==> config.mk <==
export PLATFORM = asap7
export DESIGN_NAME = timer
export DESIGN_NICKNAME = d
export VERILOG_FILES = /design/src/rtl/timer.sv
export SDC_FILE = /design/constraint.sdc
export NUM_CORES = 1
export LEC_CHECK = 0
export BUFFER_PORTS_ARGS = -buffer_cell BUFx2_ASAP7_75t_R
export CAP_MARGIN = 15
export CORE_MARGIN = 1.5
export CORE_UTILIZATION = 60
export CORNER = TC
export CTS_BUF_LIST = BUFx4_ASAP7_75t_R BUFx8_ASAP7_75t_R BUFx16f_ASAP7_75t_R
export DETAILED_ROUTE_END_ITERATION = 7
export GPL_TIMING_DRIVEN = 0
export PLACE_DENSITY_LB_ADDON = 0.1
export SETUP_SLACK_MARGIN = 5.0
export SYNTH_ARGS = -nofsm -noshare
export SYNTH_HDL_FRONTEND = slang
export SYNTH_SLANG_ARGS = --single-unit
==> constraint.sdc <==
# times in ps, capacitances in fF
create_clock -name clk_i -period 620 [get_ports clk_i]
set_input_delay 62 -clock clk_i [delete_from_list [all_inputs] [get_ports clk_i]]
set_output_delay 62 -clock clk_i [all_outputs]
set_load 5 [all_outputs]
==> src/rtl/timer.sv <==
// timer: memory-mapped machine timer with an 8-bit prescaler, compare match,
// optional auto-reload and a sticky pending flag that drives bit 0 of the
// interrupt-flag bus. There are three word registers: CTRL (0x0),
// COUNT (0x4) and CMP (0x8). Address 0xC is unmapped.
//
// Bus handshake: req_i is a one-cycle strobe. The block never stalls.
// ack_o pulses exactly one cycle after each accepted req_i. On a read,
// data_o is valid in that ack cycle and holds until the next read.
module timer #(
   parameter int DATA_W  = 32,
   parameter int ADDR_W  = 32,
   parameter int INT_BUS = 8
) (
   input  logic               clk_i,
   input  logic               rst_n_i,
   input  logic               req_i,
   input  logic               we_i,
   input  logic [ADDR_W-1:0]  addr_i,
   input  logic [DATA_W-1:0]  data_i,
   output logic [DATA_W-1:0]  data_o,
   output logic               ack_o,
   output logic [INT_BUS-1:0] int_flag_o
);

   localparam logic [DATA_W-1:0] ONE = DATA_W'(1);

   // CTRL fields
   logic              en;
   logic              ie;
   logic              pend;
   logic              auto_rl;
   logic [7:0]        presc;

   logic [DATA_W-1:0] count;
   logic [DATA_W-1:0] cmp;
   logic [7:0]        psc_cnt;

   logic [1:0]        sel;
   logic              wr_ctrl;
   logic              wr_count;
   logic              wr_cmp;
   logic              rd;
   logic              tick;
   logic              match;
   logic              psc_restart;
   logic [DATA_W-1:0] ctrl_val;
   logic [DATA_W-1:0] rd_val;
   logic              unused_addr;

   // Only addr_i[3:2] selects a register; the remaining address bits are ignored.
   assign unused_addr = ^{addr_i[ADDR_W-1:4], addr_i[1:0]};

   assign sel      = addr_i[3:2];
   assign wr_ctrl  = req_i & we_i & (sel == 2'd0);
   assign wr_count = req_i & we_i & (sel == 2'd1);
   assign wr_cmp   = req_i & we_i & (sel == 2'd2);
   assign rd       = req_i & ~we_i;

   // A tick closes each prescaler period. The match test uses the CMP value
   // held before any write in this same cycle.
   assign tick  = en & (psc_cnt == presc);
   assign match = tick & (count == cmp);

   // Changing PRESC or clearing EN restarts the prescaler period.
   assign psc_restart = wr_ctrl & ((data_i[15:8] != presc) | ~data_i[0]);

   // Assemble the CTRL read image. Unused bits read as zero.
   always_comb begin
      ctrl_val       = '0;
      ctrl_val[0]    = en;
      ctrl_val[1]    = ie;
      ctrl_val[2]    = pend;
      ctrl_val[3]    = auto_rl;
      ctrl_val[15:8] = presc;
   end

   // Read-data multiplexer. The unmapped slot returns zero.
   always_comb begin
      rd_val = '0;
      case (sel)
         2'd0:    rd_val = ctrl_val;
         2'd1:    rd_val = count;
         2'd2:    rd_val = cmp;
         default: rd_val = '0;
      endcase
   end

   // CTRL configuration bits. PEND is handled separately because of its set/clear rules.
   always_ff @(posedge clk_i) begin
      if (!rst_n_i) begin
         en      <= 1'b0;
         ie      <= 1'b0;
         auto_rl <= 1'b0;
         presc   <= 8'd0;
      end else if (wr_ctrl) begin
         en      <= data_i[0];
         ie      <= data_i[1];
         auto_rl <= data_i[3];
         presc   <= data_i[15:8];
      end
   end

   // Sticky pending flag. A match sets it and wins over a simultaneous write-1-to-clear.
   always_ff @(posedge clk_i) begin
      if (!rst_n_i) begin
         pend <= 1'b0;
      end else if (match) begin
         pend <= 1'b1;
      end else if (wr_ctrl && data_i[2]) begin
         pend <= 1'b0;
      end
   end

   // Prescaler: counts 0..PRESC while enabled and is held at zero otherwise.
   always_ff @(posedge clk_i) begin
      if (!rst_n_i) begin
         psc_cnt <= 8'd0;
      end else if (psc_restart || !en || tick) begin
         psc_cnt <= 8'd0;
      end else begin
         psc_cnt <= psc_cnt + 8'd1;
      end
   end

   // Main counter. A bus write takes priority over the tick update.
   always_ff @(posedge clk_i) begin
      if (!rst_n_i) begin
         count <= '0;
      end else if (wr_count) begin
         count <= data_i;
      end else if (tick) begin
         count <= (match && auto_rl) ? '0 : count + ONE;
      end
   end

   // Compare register. It resets to all-ones so a freshly enabled timer does not match at zero.
   always_ff @(posedge clk_i) begin
      if (!rst_n_i) begin
         cmp <= '1;
      end else if (wr_cmp) begin
         cmp <= data_i;
      end
   end

   // Bus response: one ack per access. Read data is captured and held until the next read.
   always_ff @(posedge clk_i) begin
      if (!rst_n_i) begin
         ack_o  <= 1'b0;
         data_o <= '0;
      end else begin
         ack_o <= req_i;
         if (rd) begin
            data_o <= rd_val;
         end
      end
   end

   // Interrupt flags are decoded from registers only. Only bit 0 is ever driven high.
   always_comb begin
      int_flag_o    = '0;
      int_flag_o[0] = pend & ie;
   end

endmodule

# Word-level counts from Yosys, hierarchy flattened
# Index checks and enable logic that the tools add are counted.
# totals
regBits,117
# classes
n_addsub,2
reduce_logical,9
muxes,6
n_bitwise,13
eq_ne,5
# ops
op,count
32-bit 2-to-1 mux,3
32-bit case mux with 3 select lines,1
"32-bit by 1-bit adder with 32-bit output, second input constant",1
32-bit equality test,1
1-bit bitwise AND,9
"8-bit by 1-bit adder with 8-bit output, second input constant",1
8-bit equality test,1
8-bit inequality test,1
2-bit nonzero test,2
1-bit inverter,3
"2-bit by 1-bit equality test with 1-bit output, second input constant",1
"2-bit equality test, second input constant",1
1-bit logical AND,2
2-bit zero test,1
1-bit logical OR,2
1-bit 2-to-1 mux,2
2-bit OR reduction,1
1-bit zero test,1
1-bit OR,1

# Logic depth before layout (Yosys ltp)
# Gate-level depths: netlist (run 1).
# logic_depth
depth_word,7
depth_mapped,8

# Worst setup path before layout (run 1)
# OpenSTA, ideal clock, no wires.
# synth_path
path_kind,register -> register
from,reg count[0]
to,reg count[25]
setup_slack_ps,276.9
setup_time_ps,6.3
path_stages_with_launch,8
t_required_ps,613.7
synth_period_minus_slack_ps,343.1
t_arrival_ps,336.8
cell_sequence,DFFHQNx1 > BUFx4f > OR5x1 > OR5x1 > OR3x2 > OR3x1 > AND2x2 > AO32x1
# synth_between
elab_chain_len,6
# synth_rtl
element,line,text
start: declaration,34,logic [DATA_W-1:0] count;
start signal: assignment,130,count <= data_i;
start signal: assignment,132,count <= (match && auto_rl) ? '0 : count + ONE;
branches (longest 3 deep; another with 32-bit by 1-bit adder with 32-bit output),n/a,
32-bit 2-to-1 mux (*),132,
32-bit 2-to-1 mux (*),131,end else if (tick) begin
32-bit 2-to-1 mux (*),129,end else if (wr_count) begin
# Every way passes the cells marked *. The select of a mux whose other input is x is not followed.
# A chain may end at the register's enable or synchronous reset.

# Final worst setup path (run 1)
# layout_path
from,reg count[0]
to,reg count[26]
# Same word-level chain as after synthesis.

==> results of run 1 <==
worst max-delay path, cell delays in order (launching register included):
cell and delay (ps):
DFFHQNx1 50, BUFx4f 26, OR5x1 67, OR5x1 68, OR3x2 54, OR3x1 40, XNOR2x1 23, AO32x1 32
per-stage QoR:
step	utilization [%]	instance area (um^2)
floorplan	-	98.9
detailed placement	65.7	107
global route	71.2	116
global placement	65.7	107
finish	71.2	116
CTS	70.8	115
cell families after synthesis:
kind of cell | count (synthesis) | share of synthesized area (%)
and+or+nand+nor | 237 | 22.0
AOI/OAI and AO/OA | 219 | 24.7
buffers and inverters | 159 | 9.25
DFF | 117 | 34.6
xor gates and xnor gates | 58 | 9.46
other | 1 | 0.0443
layout make-up:
type / count / area share (%)
multi-input combinational: 514 / 47.9
clock inverter: 8 / 0.466
tie: 7 / 0.265
tap: 94 / 2.37
clock buffer: 23 / 5.49
sequential: 117 / 29.5
buffer: 72 / 4.60
timing repair buffer: 98 / 6.17
inverter: 87 / 3.29
per-layer routing:
metal,vias up,GRT usage (%),part of all wire (%)
M3,766,24.0,46
M1,2992,-,-
M7,-,0,0
M4,91,5.05,17
M5,6,2.96,2.7
M2,4212,28.9,34
M6,0,0,0.15
synthesized netlist by cell type (2+ instances only):
| master | number |
|---|---|
| DFFHQNx1 | 117 |
| INVx1 | 87 |
| BUFx2 | 69 |
| OR2x2 | 62 |
| AO21x1 | 57 |
| NAND2x1 | 56 |
| AO32x1 | 45 |
| XNOR2x2 | 44 |
| OA211x2 | 43 |
| AND2x2 | 31 |
| OAI21x1 | 23 |
| AND3x1 | 22 |
| AO221x1 | 22 |
| OA21x2 | 21 |
| AND4x1 | 19 |
| OR3x1 | 16 |
| XOR2x2 | 12 |
| OR4x1 | 11 |
| NOR2x1 | 7 |
| OR5x1 | 5 |
| AND5x1 | 4 |
| AOI21x1 | 3 |
| BUFx3 | 2 |
| NOR3x1 | 2 |
| XNOR2x1 | 2 |
worst max path at each step:
stage / from / to / slack, ps
3_3_place_gp: count[0] / count[29] / 258
3_5_place_dp: count[2] / count[25] / 257
5_1_grt: count[2] / count[26] / 239
4_1_cts: count[2] / count[26] / 251
6_report: count[0] / count[26] / 248
2_1_floorplan: count[0] / count[25] / 277
sequential cells by signal, indices dropped and copies added (netlist names):
| register | flops |
|---|---|
| cmp | 32 |
| pend | 1 |
| presc | 8 |
| ack_o | 1 |
| en | 1 |
| ie | 1 |
| count | 32 |
| data_o | 32 |
| auto_rl | 1 |
| psc_cnt | 8 |
power groups by stage:
stage,Clock (W),Sequential (W),Combinational [W]
2_1_floorplan,0,0.000247,0.0000586
3_3_place_gp,0,0.000247,0.0000767
3_5_place_dp,0,0.000248,0.0000775
4_1_cts,0.000331,0.000241,0.0000798
5_1_grt,0.000341,0.000242,0.0000845
6_report,0.000332,0.000241,0.0000815
repair_timing:
action / in CTS / in global routing
gates resized for setup: 0 / 0
hold buffers: 19 / 9
endpoints found under the hold margin: 22 / 9
==> run summary, run 1 <==
status: complete, no violations
pwr dens: 5660 nW/um^2
worst-margin pin slew: 107 ps
sequential fraction of the synthesis area: 34.6%
Hold Crit Depth: 3
Nets: 982
switching share of total power: 24.4%
RSZ-0062 raised after global routing: false
CTS tree: built
final worst setup slack: 248 ps
IO Port Bufs: 70
CP max FO: 7
DIE WIDTH: 15.8 um
Yosys top cell area share: 34.6%
final WL: 2580 um
largest net degree at the start of global routing: 17
combinational share of power: 12.5%
number of global-route vias before repair: 7155
Hold EP: ack_o
Setup crit start kind: register
antenna-violating nets left: 0
drt drc: 0
non-filler cells, final: 1020
Most used DFF post-synth: DFFHQNx1
Clock Tree Root: BUFx4
Yosys warning count: 1
WL M4: 444 um
Max Slew Vio Count: 0
sequential share of power: 36.9%
worst skew pair latency: 107 ps
synth top area cells: DFFHQNx1, XNOR2x2, OR2x2
clk_skew: 6.45 ps
ratio of cells with drive above 1 in the final layout: 45.0%
Post-Route Setup TNS: 0 ps
# Max-Cap Violations: 0
Final Hold Violating Endpoints: 0
Slew headroom: 66.5%
Sequential cell area: 34.1 um^2
Filler Cell Count: 832
Area Growth Syn to Fin: 17.3%
ANT cells: 0
Pwr Total: 0.000655 W
reg2reg setup slack: 248 ps
row count: 47
core area: 162 um^2
Reg-to-Reg End: count[26]
GRT Resource Usage Total: 12.5%
Seq cells post-synth: 117
Vias: 8067
R2R cell count: 7
global route total overflow: 0
Clock Power Share: 50.7%
pre-CTS setup slack: 257 ps
Placer Congestion: 0.693
via density per instance: 7.91
Yosys top cell by area: DFFHQNx1
Setup CP Type: register to register
Finish-stage setup viols: 0
Syn Area/Cell: 0.125 um^2
Worst VDD drop: 2.07 mV
DR WL M3: 1200 um
most common cell after layout, fill and taps aside: BUFx2
clock sink total: 117
Arr. time, crit path: 470 ps
ys async rst share: 0%
internal power: 0.000495 W
CP required: 718 ps
HPWL Detailed: 1940 um
RR Startpoint: count[0]
crit path time final: 372 ps
FMAX: 2.69 GHz
hold path start: req_i
WL M2: 865 um
global-route wire length before repair: 3850 um
Die H: 15.8 um
drt initial violations: 243
setup bufs post-CTS: 0
Yosys cell types: 34
clk buf depth: 2
Initial Utilization: 60.8%
die area: 250 um^2
post-synthesis cell count: 791
worst hold slack: 2.92 ps
post-DR wirelength/cell: 2.53 um
commonest non-fill, non-tap cells in the layout: BUFx2, DFFHQNx1, INVx1
leakage power total: 115 nW
Mapped Area: 98.7 um^2
Placed Cells: 961
Clock transition at path regs: 13 ps
depth of the CTS H-tree: 4
Ports: 109
crit share post-route: 60.0%
Psw: 0.000160 W
Hold Crit Class: primary input to register
drt pass-1 iters: 4
TritonCTS Buffers: 17
multi-input logic area: 55.4 um^2
CP Capture Type: register
Power figures use the tool's default switching activity.
==> inputs of run 2 (changes only) <==
--- a/config.mk
+++ b/config.mk
@@ -8,7 +8,7 @@
 export BUFFER_PORTS_ARGS = -buffer_cell BUFx2_ASAP7_75t_R
 export CAP_MARGIN = 15
 export CORE_MARGIN = 1.5
-export CORE_UTILIZATION = 60
+export CORE_UTILIZATION = 53
 export CORNER = TC
 export CTS_BUF_LIST = BUFx4_ASAP7_75t_R BUFx8_ASAP7_75t_R BUFx16f_ASAP7_75t_R
 export DETAILED_ROUTE_END_ITERATION = 7
==> constraint.sdc (replaced) <==
# times in ps, capacitances in fF
create_clock -name clk_i -period 318 [get_ports clk_i]
set_input_delay 31.8 -clock clk_i [delete_from_list [all_inputs] [get_ports clk_i]]
set_output_delay 31.8 -clock clk_i [all_outputs]
set_load 5 [all_outputs]
==> run 2 against run 1 <==
The run now ends with negative setup slack unresolved. Combinational power up 110%. Cell count grew 8.6%. Critical path depth down 1. Final area increased by 7.1%. Clock skew grew 0.75 ps. Critical path type unchanged. Critical endpoint is now count[25]. Largest cell class unchanged.
==> run summary, run 2 (synthesis results as in run 1) <==
Hold Crit Class: primary input to register
reg2reg setup slack: -15 ps
row count: 50
CP Capture Type: register
global route total overflow: 0
TritonCTS Buffers: 17
failing checks: negative setup slack
post-DR wirelength/cell: 2.45 um
drt pass-1 iters: 4
HPWL Detailed: 1980 um
Die H: 16.6 um
Hold EP: count[21]
Initial Utilization: 53.7%
Nets: 1063
biggest regs: cmp (32), count (32), data_o (32)
worst skew pair latency: 107 ps
Placed Cells: 967
CTS tree: built
Finish-stage setup viols: 14
status: finished, violations left
clock sink total: 117
Slew headroom: 67.1%
R2R cell count: 6
Arr. time, crit path: 431 ps
Max Slew Vio Count: 0
final core utilization: 67.5%
drt drc: 0
Area Growth Syn to Fin: 25.6%
IO Port Bufs: 70
global-route wire length before repair: 4080 um
commonest non-fill, non-tap cells in the layout: BUFx2, DFFHQNx1, INVx1
CP required: 416 ps
Ports: 109
M4 Track Usage GR: 4.38%
most common cell after layout, fill and taps aside: BUFx2
core area: 184 um^2
worst-path cell chain: OR4x1 -> OR5x1 -> OR3x2 -> OR3x1 -> AND2x2 -> AO32x1
Pwr Total: 0.00130 W
crit share post-route: 105%
final worst setup slack: -15.5 ps
Placer Congestion: 0.659
number of global-route vias before repair: 7700
RSZ-0062 raised after global routing: true
# Max-Cap Violations: 0
drt initial violations: 293
Setup CP Type: register to register
die area: 277 um^2
Reg-to-Reg End: count[25]
Hold Crit Depth: 5
worst-margin pin slew: 105 ps
Vias: 8483
depth of the CTS H-tree: 4
DIE WIDTH: 16.6 um
clk_skew: 7.20 ps
Clock Tree Root: BUFx4
worst hold slack: 2.66 ps
M3 GRT Util: 22.6%
hold path start: data_i[21]
pwr dens: 10500 nW/um^2
ratio of cells with drive above 1 in the final layout: 50.4%
FMAX: 3.00 GHz
Final Hold Violating Endpoints: 0
final WL: 2720 um
GRT Resource Usage Total: 11.6%
Crit-path slowest cell: DFFHQNx2
clk buf depth: 2
crit-path max cell delay: 69 ps
RR Startpoint: count[12]
largest net degree at the start of global routing: 17
GR peak layer: M2
Filler Cell Count: 934
Clock transition at path regs: 15 ps
non-filler cells, final: 1108
ANT cells: 0
pre-CTS setup slack: -43.9 ps
Worst VDD drop: 3.89 mV
M2 GRT Util: 26.4%
crit path time final: 333 ps
antenna-violating nets left: 0
CP max FO: 6
Setup crit start kind: register
via density per instance: 7.66
leakage power total: 128 nW
-- run 2: worst max path at each step --
stage,from,to,cells past startpoint
after floorplan,count[3],count[27],7
after global placement,count[2],count[29],6
after detailed placement,count[2],count[27],6
after CTS,count[3],count[9],9
after global routing,count[12],count[25],6
final,count[12],count[25],6
-- run 2: area by class of cell --
type	count	area (um^2)	area share (%)
clock inverters	10	0.802	0.647
tie cells	7	0.306	0.247
well taps	100	2.92	2.35
inverters	87	3.81	3.07
repair buffers	181	14.0	11.3
clock buffers	22	6.25	5.05
plain buffers	70	5.61	4.53
flip-flops and latches	117	34.2	27.6
multi-input cells	514	56.0	45.2
-- run 2: per-layer routing --
layer | wire length [um] | part of all wire, % | vias up
M1 | - | - | 3154
M2 | 976 | 36 | 4509
M3 | 1260 | 46 | 731
M4 | 393 | 14 | 89
M5 | 90 | 3.3 | 0
M6 | 0 | 0 | 0
M7 | 0 | 0 | -
-- run 2: worst max-delay path: cells and delay by family (launching register included) --
| kind | cells | cell delay, ps |
|---|---|---|
| AND/OR/NAND/NOR | 5 | 226 |
| flip-flops | 1 | 69 |
| AO/OA/AOI/OAI | 1 | 30 |
-- run 2: repair_timing --
item / CTS / global route
pin swaps: 21 / 16
setup buffers: 25 / 5
endpoints found under the setup margin: 39 / 38
cloned: 1 / 0
endpoints found under the hold margin: 77 / 6
gates resized for setup: 17 / 20
hold buffers: 75 / 6
-- run 2: power breakdown --
| part | leakage [nW] | internal [W] | switching (W) |
|---|---|---|---|
| Sequential | 25.9 | 0.000459 | 0.0000110 |
| Clock | 10.7 | 0.000432 | 0.000228 |
| Combinational | 91.8 | 0.0000834 | 0.0000904 |
-- run 2: through the flow --
stage / setup TNS (ps) / instance area (um^2)
after floorplan: -205 / 98.9
after global placement: -655 / 107
after detailed placement: -737 / 107
after CTS: -159 / 122
after global routing: -184 / 124
final: -103 / 124
==> inputs of run 3 (changes only) <==
--- a/config.mk
+++ b/config.mk
@@ -5,8 +5,10 @@
 export SDC_FILE = /design/constraint.sdc
 export NUM_CORES = 1
 export LEC_CHECK = 0
+export ABC_CLOCK_PERIOD_IN_PS = 318
 export BUFFER_PORTS_ARGS = -buffer_cell BUFx2_ASAP7_75t_R
 export CAP_MARGIN = 15
+export CORE_ASPECT_RATIO = 1.4
 export CORE_MARGIN = 1.5
 export CORE_UTILIZATION = 53
 export CORNER = TC
@@ -14,7 +16,7 @@
 export DETAILED_ROUTE_END_ITERATION = 7
 export GPL_TIMING_DRIVEN = 0
 export PLACE_DENSITY_LB_ADDON = 0.1
-export SETUP_SLACK_MARGIN = 5.0
+export SETUP_SLACK_MARGIN = 15.0
 export SYNTH_ARGS = -nofsm -noshare
 export SYNTH_HDL_FRONTEND = slang
 export SYNTH_SLANG_ARGS = --single-unit
==> run 3 against run 2 <==
The flow still finishes with violations (negative setup slack). Non-clock buffer count up 3. Maximum frequency down 4.3%. Highest routed layer unchanged. Sequential power about the same. Via count down 1.6%. Clock-buffer cell count unchanged. First-iteration DRC count down 24%. Largest power group unchanged. Combinational power about the same. Power up 0.16%. Hold slack worse by 0.088 ps.
==> run summary, run 3 (synthesis results as in run 1) <==
HPWL Detailed: 2080 um
Setup crit start kind: register
most common cell after layout, fill and taps aside: BUFx2
GRT Resource Usage Total: 12.4%
Sequential cell area: 34.2 um^2
Placer Congestion: 0.620
Crit-path slowest cell: OR5x1
Hold Crit Class: primary input to register
drt drc: 0
Pwr Total: 0.00131 W
Nets: 1066
final worst setup slack: -30.6 ps
die area: 278 um^2
Slew headroom: 66.7%
Arr. time, crit path: 439 ps
Die H: 19.1 um
Max Slew Vio Count: 0
leakage power total: 130 nW
Filler Cell Count: 996
final instance area: 125 um^2
clock sink total: 117
global route total overflow: 0
Ports: 109
DIE WIDTH: 14.5 um
row count: 59
multi-input logic area: 56.0 um^2
largest net degree at the start of global routing: 17
crit share post-route: 110%
depth of the CTS H-tree: 4
CP required: 408 ps
final WL: 2850 um
area post-placement: 107 um^2
Area Growth Syn to Fin: 26.6%
pwr dens: 10500 nW/um^2
FMAX: 2.87 GHz
clk_skew: 7.07 ps
Clock transition at path regs: 14 ps
clk buf depth: 2
biggest regs: cmp (32), count (32), data_o (32)
worst-path cell chain: BUFx6f -> OR5x1 -> OR5x1 -> OR4x1 -> BUFx3 -> NAND2x1 -> AND2x2 -> AO32x1
antenna-violating nets left: 0
post-DR wirelength/cell: 2.52 um
most frequent CP cell: OR5x1
Finish-stage setup viols: 19
# Max-Cap Violations: 0
Final Hold Violating Endpoints: 0
buffers and inverters on the worst path: 2
drt pass-1 iters: 4
ratio of cells with drive above 1 in the final layout: 50.5%
Vias: 8350
global-route wire length before repair: 4260 um
crit-path max cell delay: 63 ps
crit path time final: 349 ps
Post-Route Setup TNS: -341 ps
via density per instance: 7.40
worst skew pair latency: 107 ps
Clock Tree Root: BUFx4
failing checks: negative setup slack
commonest non-fill, non-tap cells in the layout: BUFx2, DFFHQNx1, INVx1
drt initial violations: 222
status: finished, violations left
number of global-route vias before repair: 7981
RSZ-0062 raised after global routing: true
Setup CP Type: register to register
delay-heaviest family, CP: simple AND/OR/NAND/NOR gates
reg2reg setup slack: -31 ps
CP max FO: 5
CP Capture Type: register
Initial Utilization: 53.8%
IO Port Bufs: 70
Worst VDD drop: 4.69 mV
core area: 183 um^2
TritonCTS Buffers: 17
worst-margin pin slew: 107 ps
ANT cells: 0
worst hold slack: 2.57 ps
final core utilization: 68.2%
CTS tree: built
## run 3: cell types whose count changed in the layout (fill, tap and decap cells not counted)
cell / change
INVx6: +1
BUFx3: -1
INVx3: +2
NOR2x1: +1
INVx2: -1
NAND2x2: +1
NAND2x1: -1
INVx5: -2
BUFx6f: +4
NOR2x2: -1
## run 3: stage by stage
stage / cells / setup slack [ps]
after floorplan: 797 / -21.1
after global placement: 985 / -42.2
after detailed placement: 985 / -47.3
after CTS: 1119 / -30.7
after global routing: 1129 / -33.7
final: 1129 / -30.6
## run 3: worst min-delay path: cells and delay by family
family | cells | cell delay [ps]
buffers and inverters | 3 | 50
AOI/OAI and AO/OA | 2 | 40
## run 3: report_power, final
group          leakage [nW]  switching (W)  internal (W)
sequential             25.9      0.0000112      0.000459
combinational          93.1      0.0000910     0.0000841
clock                  10.7       0.000228      0.000433
total                   130       0.000331      0.000976
## run 3: layout make-up
type | instances | share of cell area [%]
Multi-Input combinational cell | 514 | 44.9
Sequential cell | 117 | 27.3
Timing Repair Buffer | 182 | 11.3
Clock buffer | 22 | 5.01
Buffer | 72 | 4.76
Inverter | 87 | 3.05
Tap cell | 118 | 2.75
Clock inverter | 10 | 0.642
Tie cell | 7 | 0.245
## run 3: per-layer routing
metal	part of all wire [%]	track usage [%]	routed length (um)
M6	0	0	0
M4	9.4	3.02	269
M5	5.2	5.13	147
M3	55	28.4	1560
M7	0	0	0
M2	31	23.1	872
## run 3: final timing paths
check,from,endpoint,cells after the start
min reg2reg,psc_cnt[6],psc_cnt[6],2
min,data_i[26],count[26],5
max,count[0],count[25],8
max reg2reg,count[0],count[25],8
## run 3: repair_timing
action / CTS / global route
gates resized for setup: 43 / 3
setup buffers: 23 / 4
pin swaps: 32 / 15
hold buffers: 76 / 6
cloned: 3 / 0
setup endpoints to repair: 41 / 36
endpoints found under the hold margin: 78 / 6
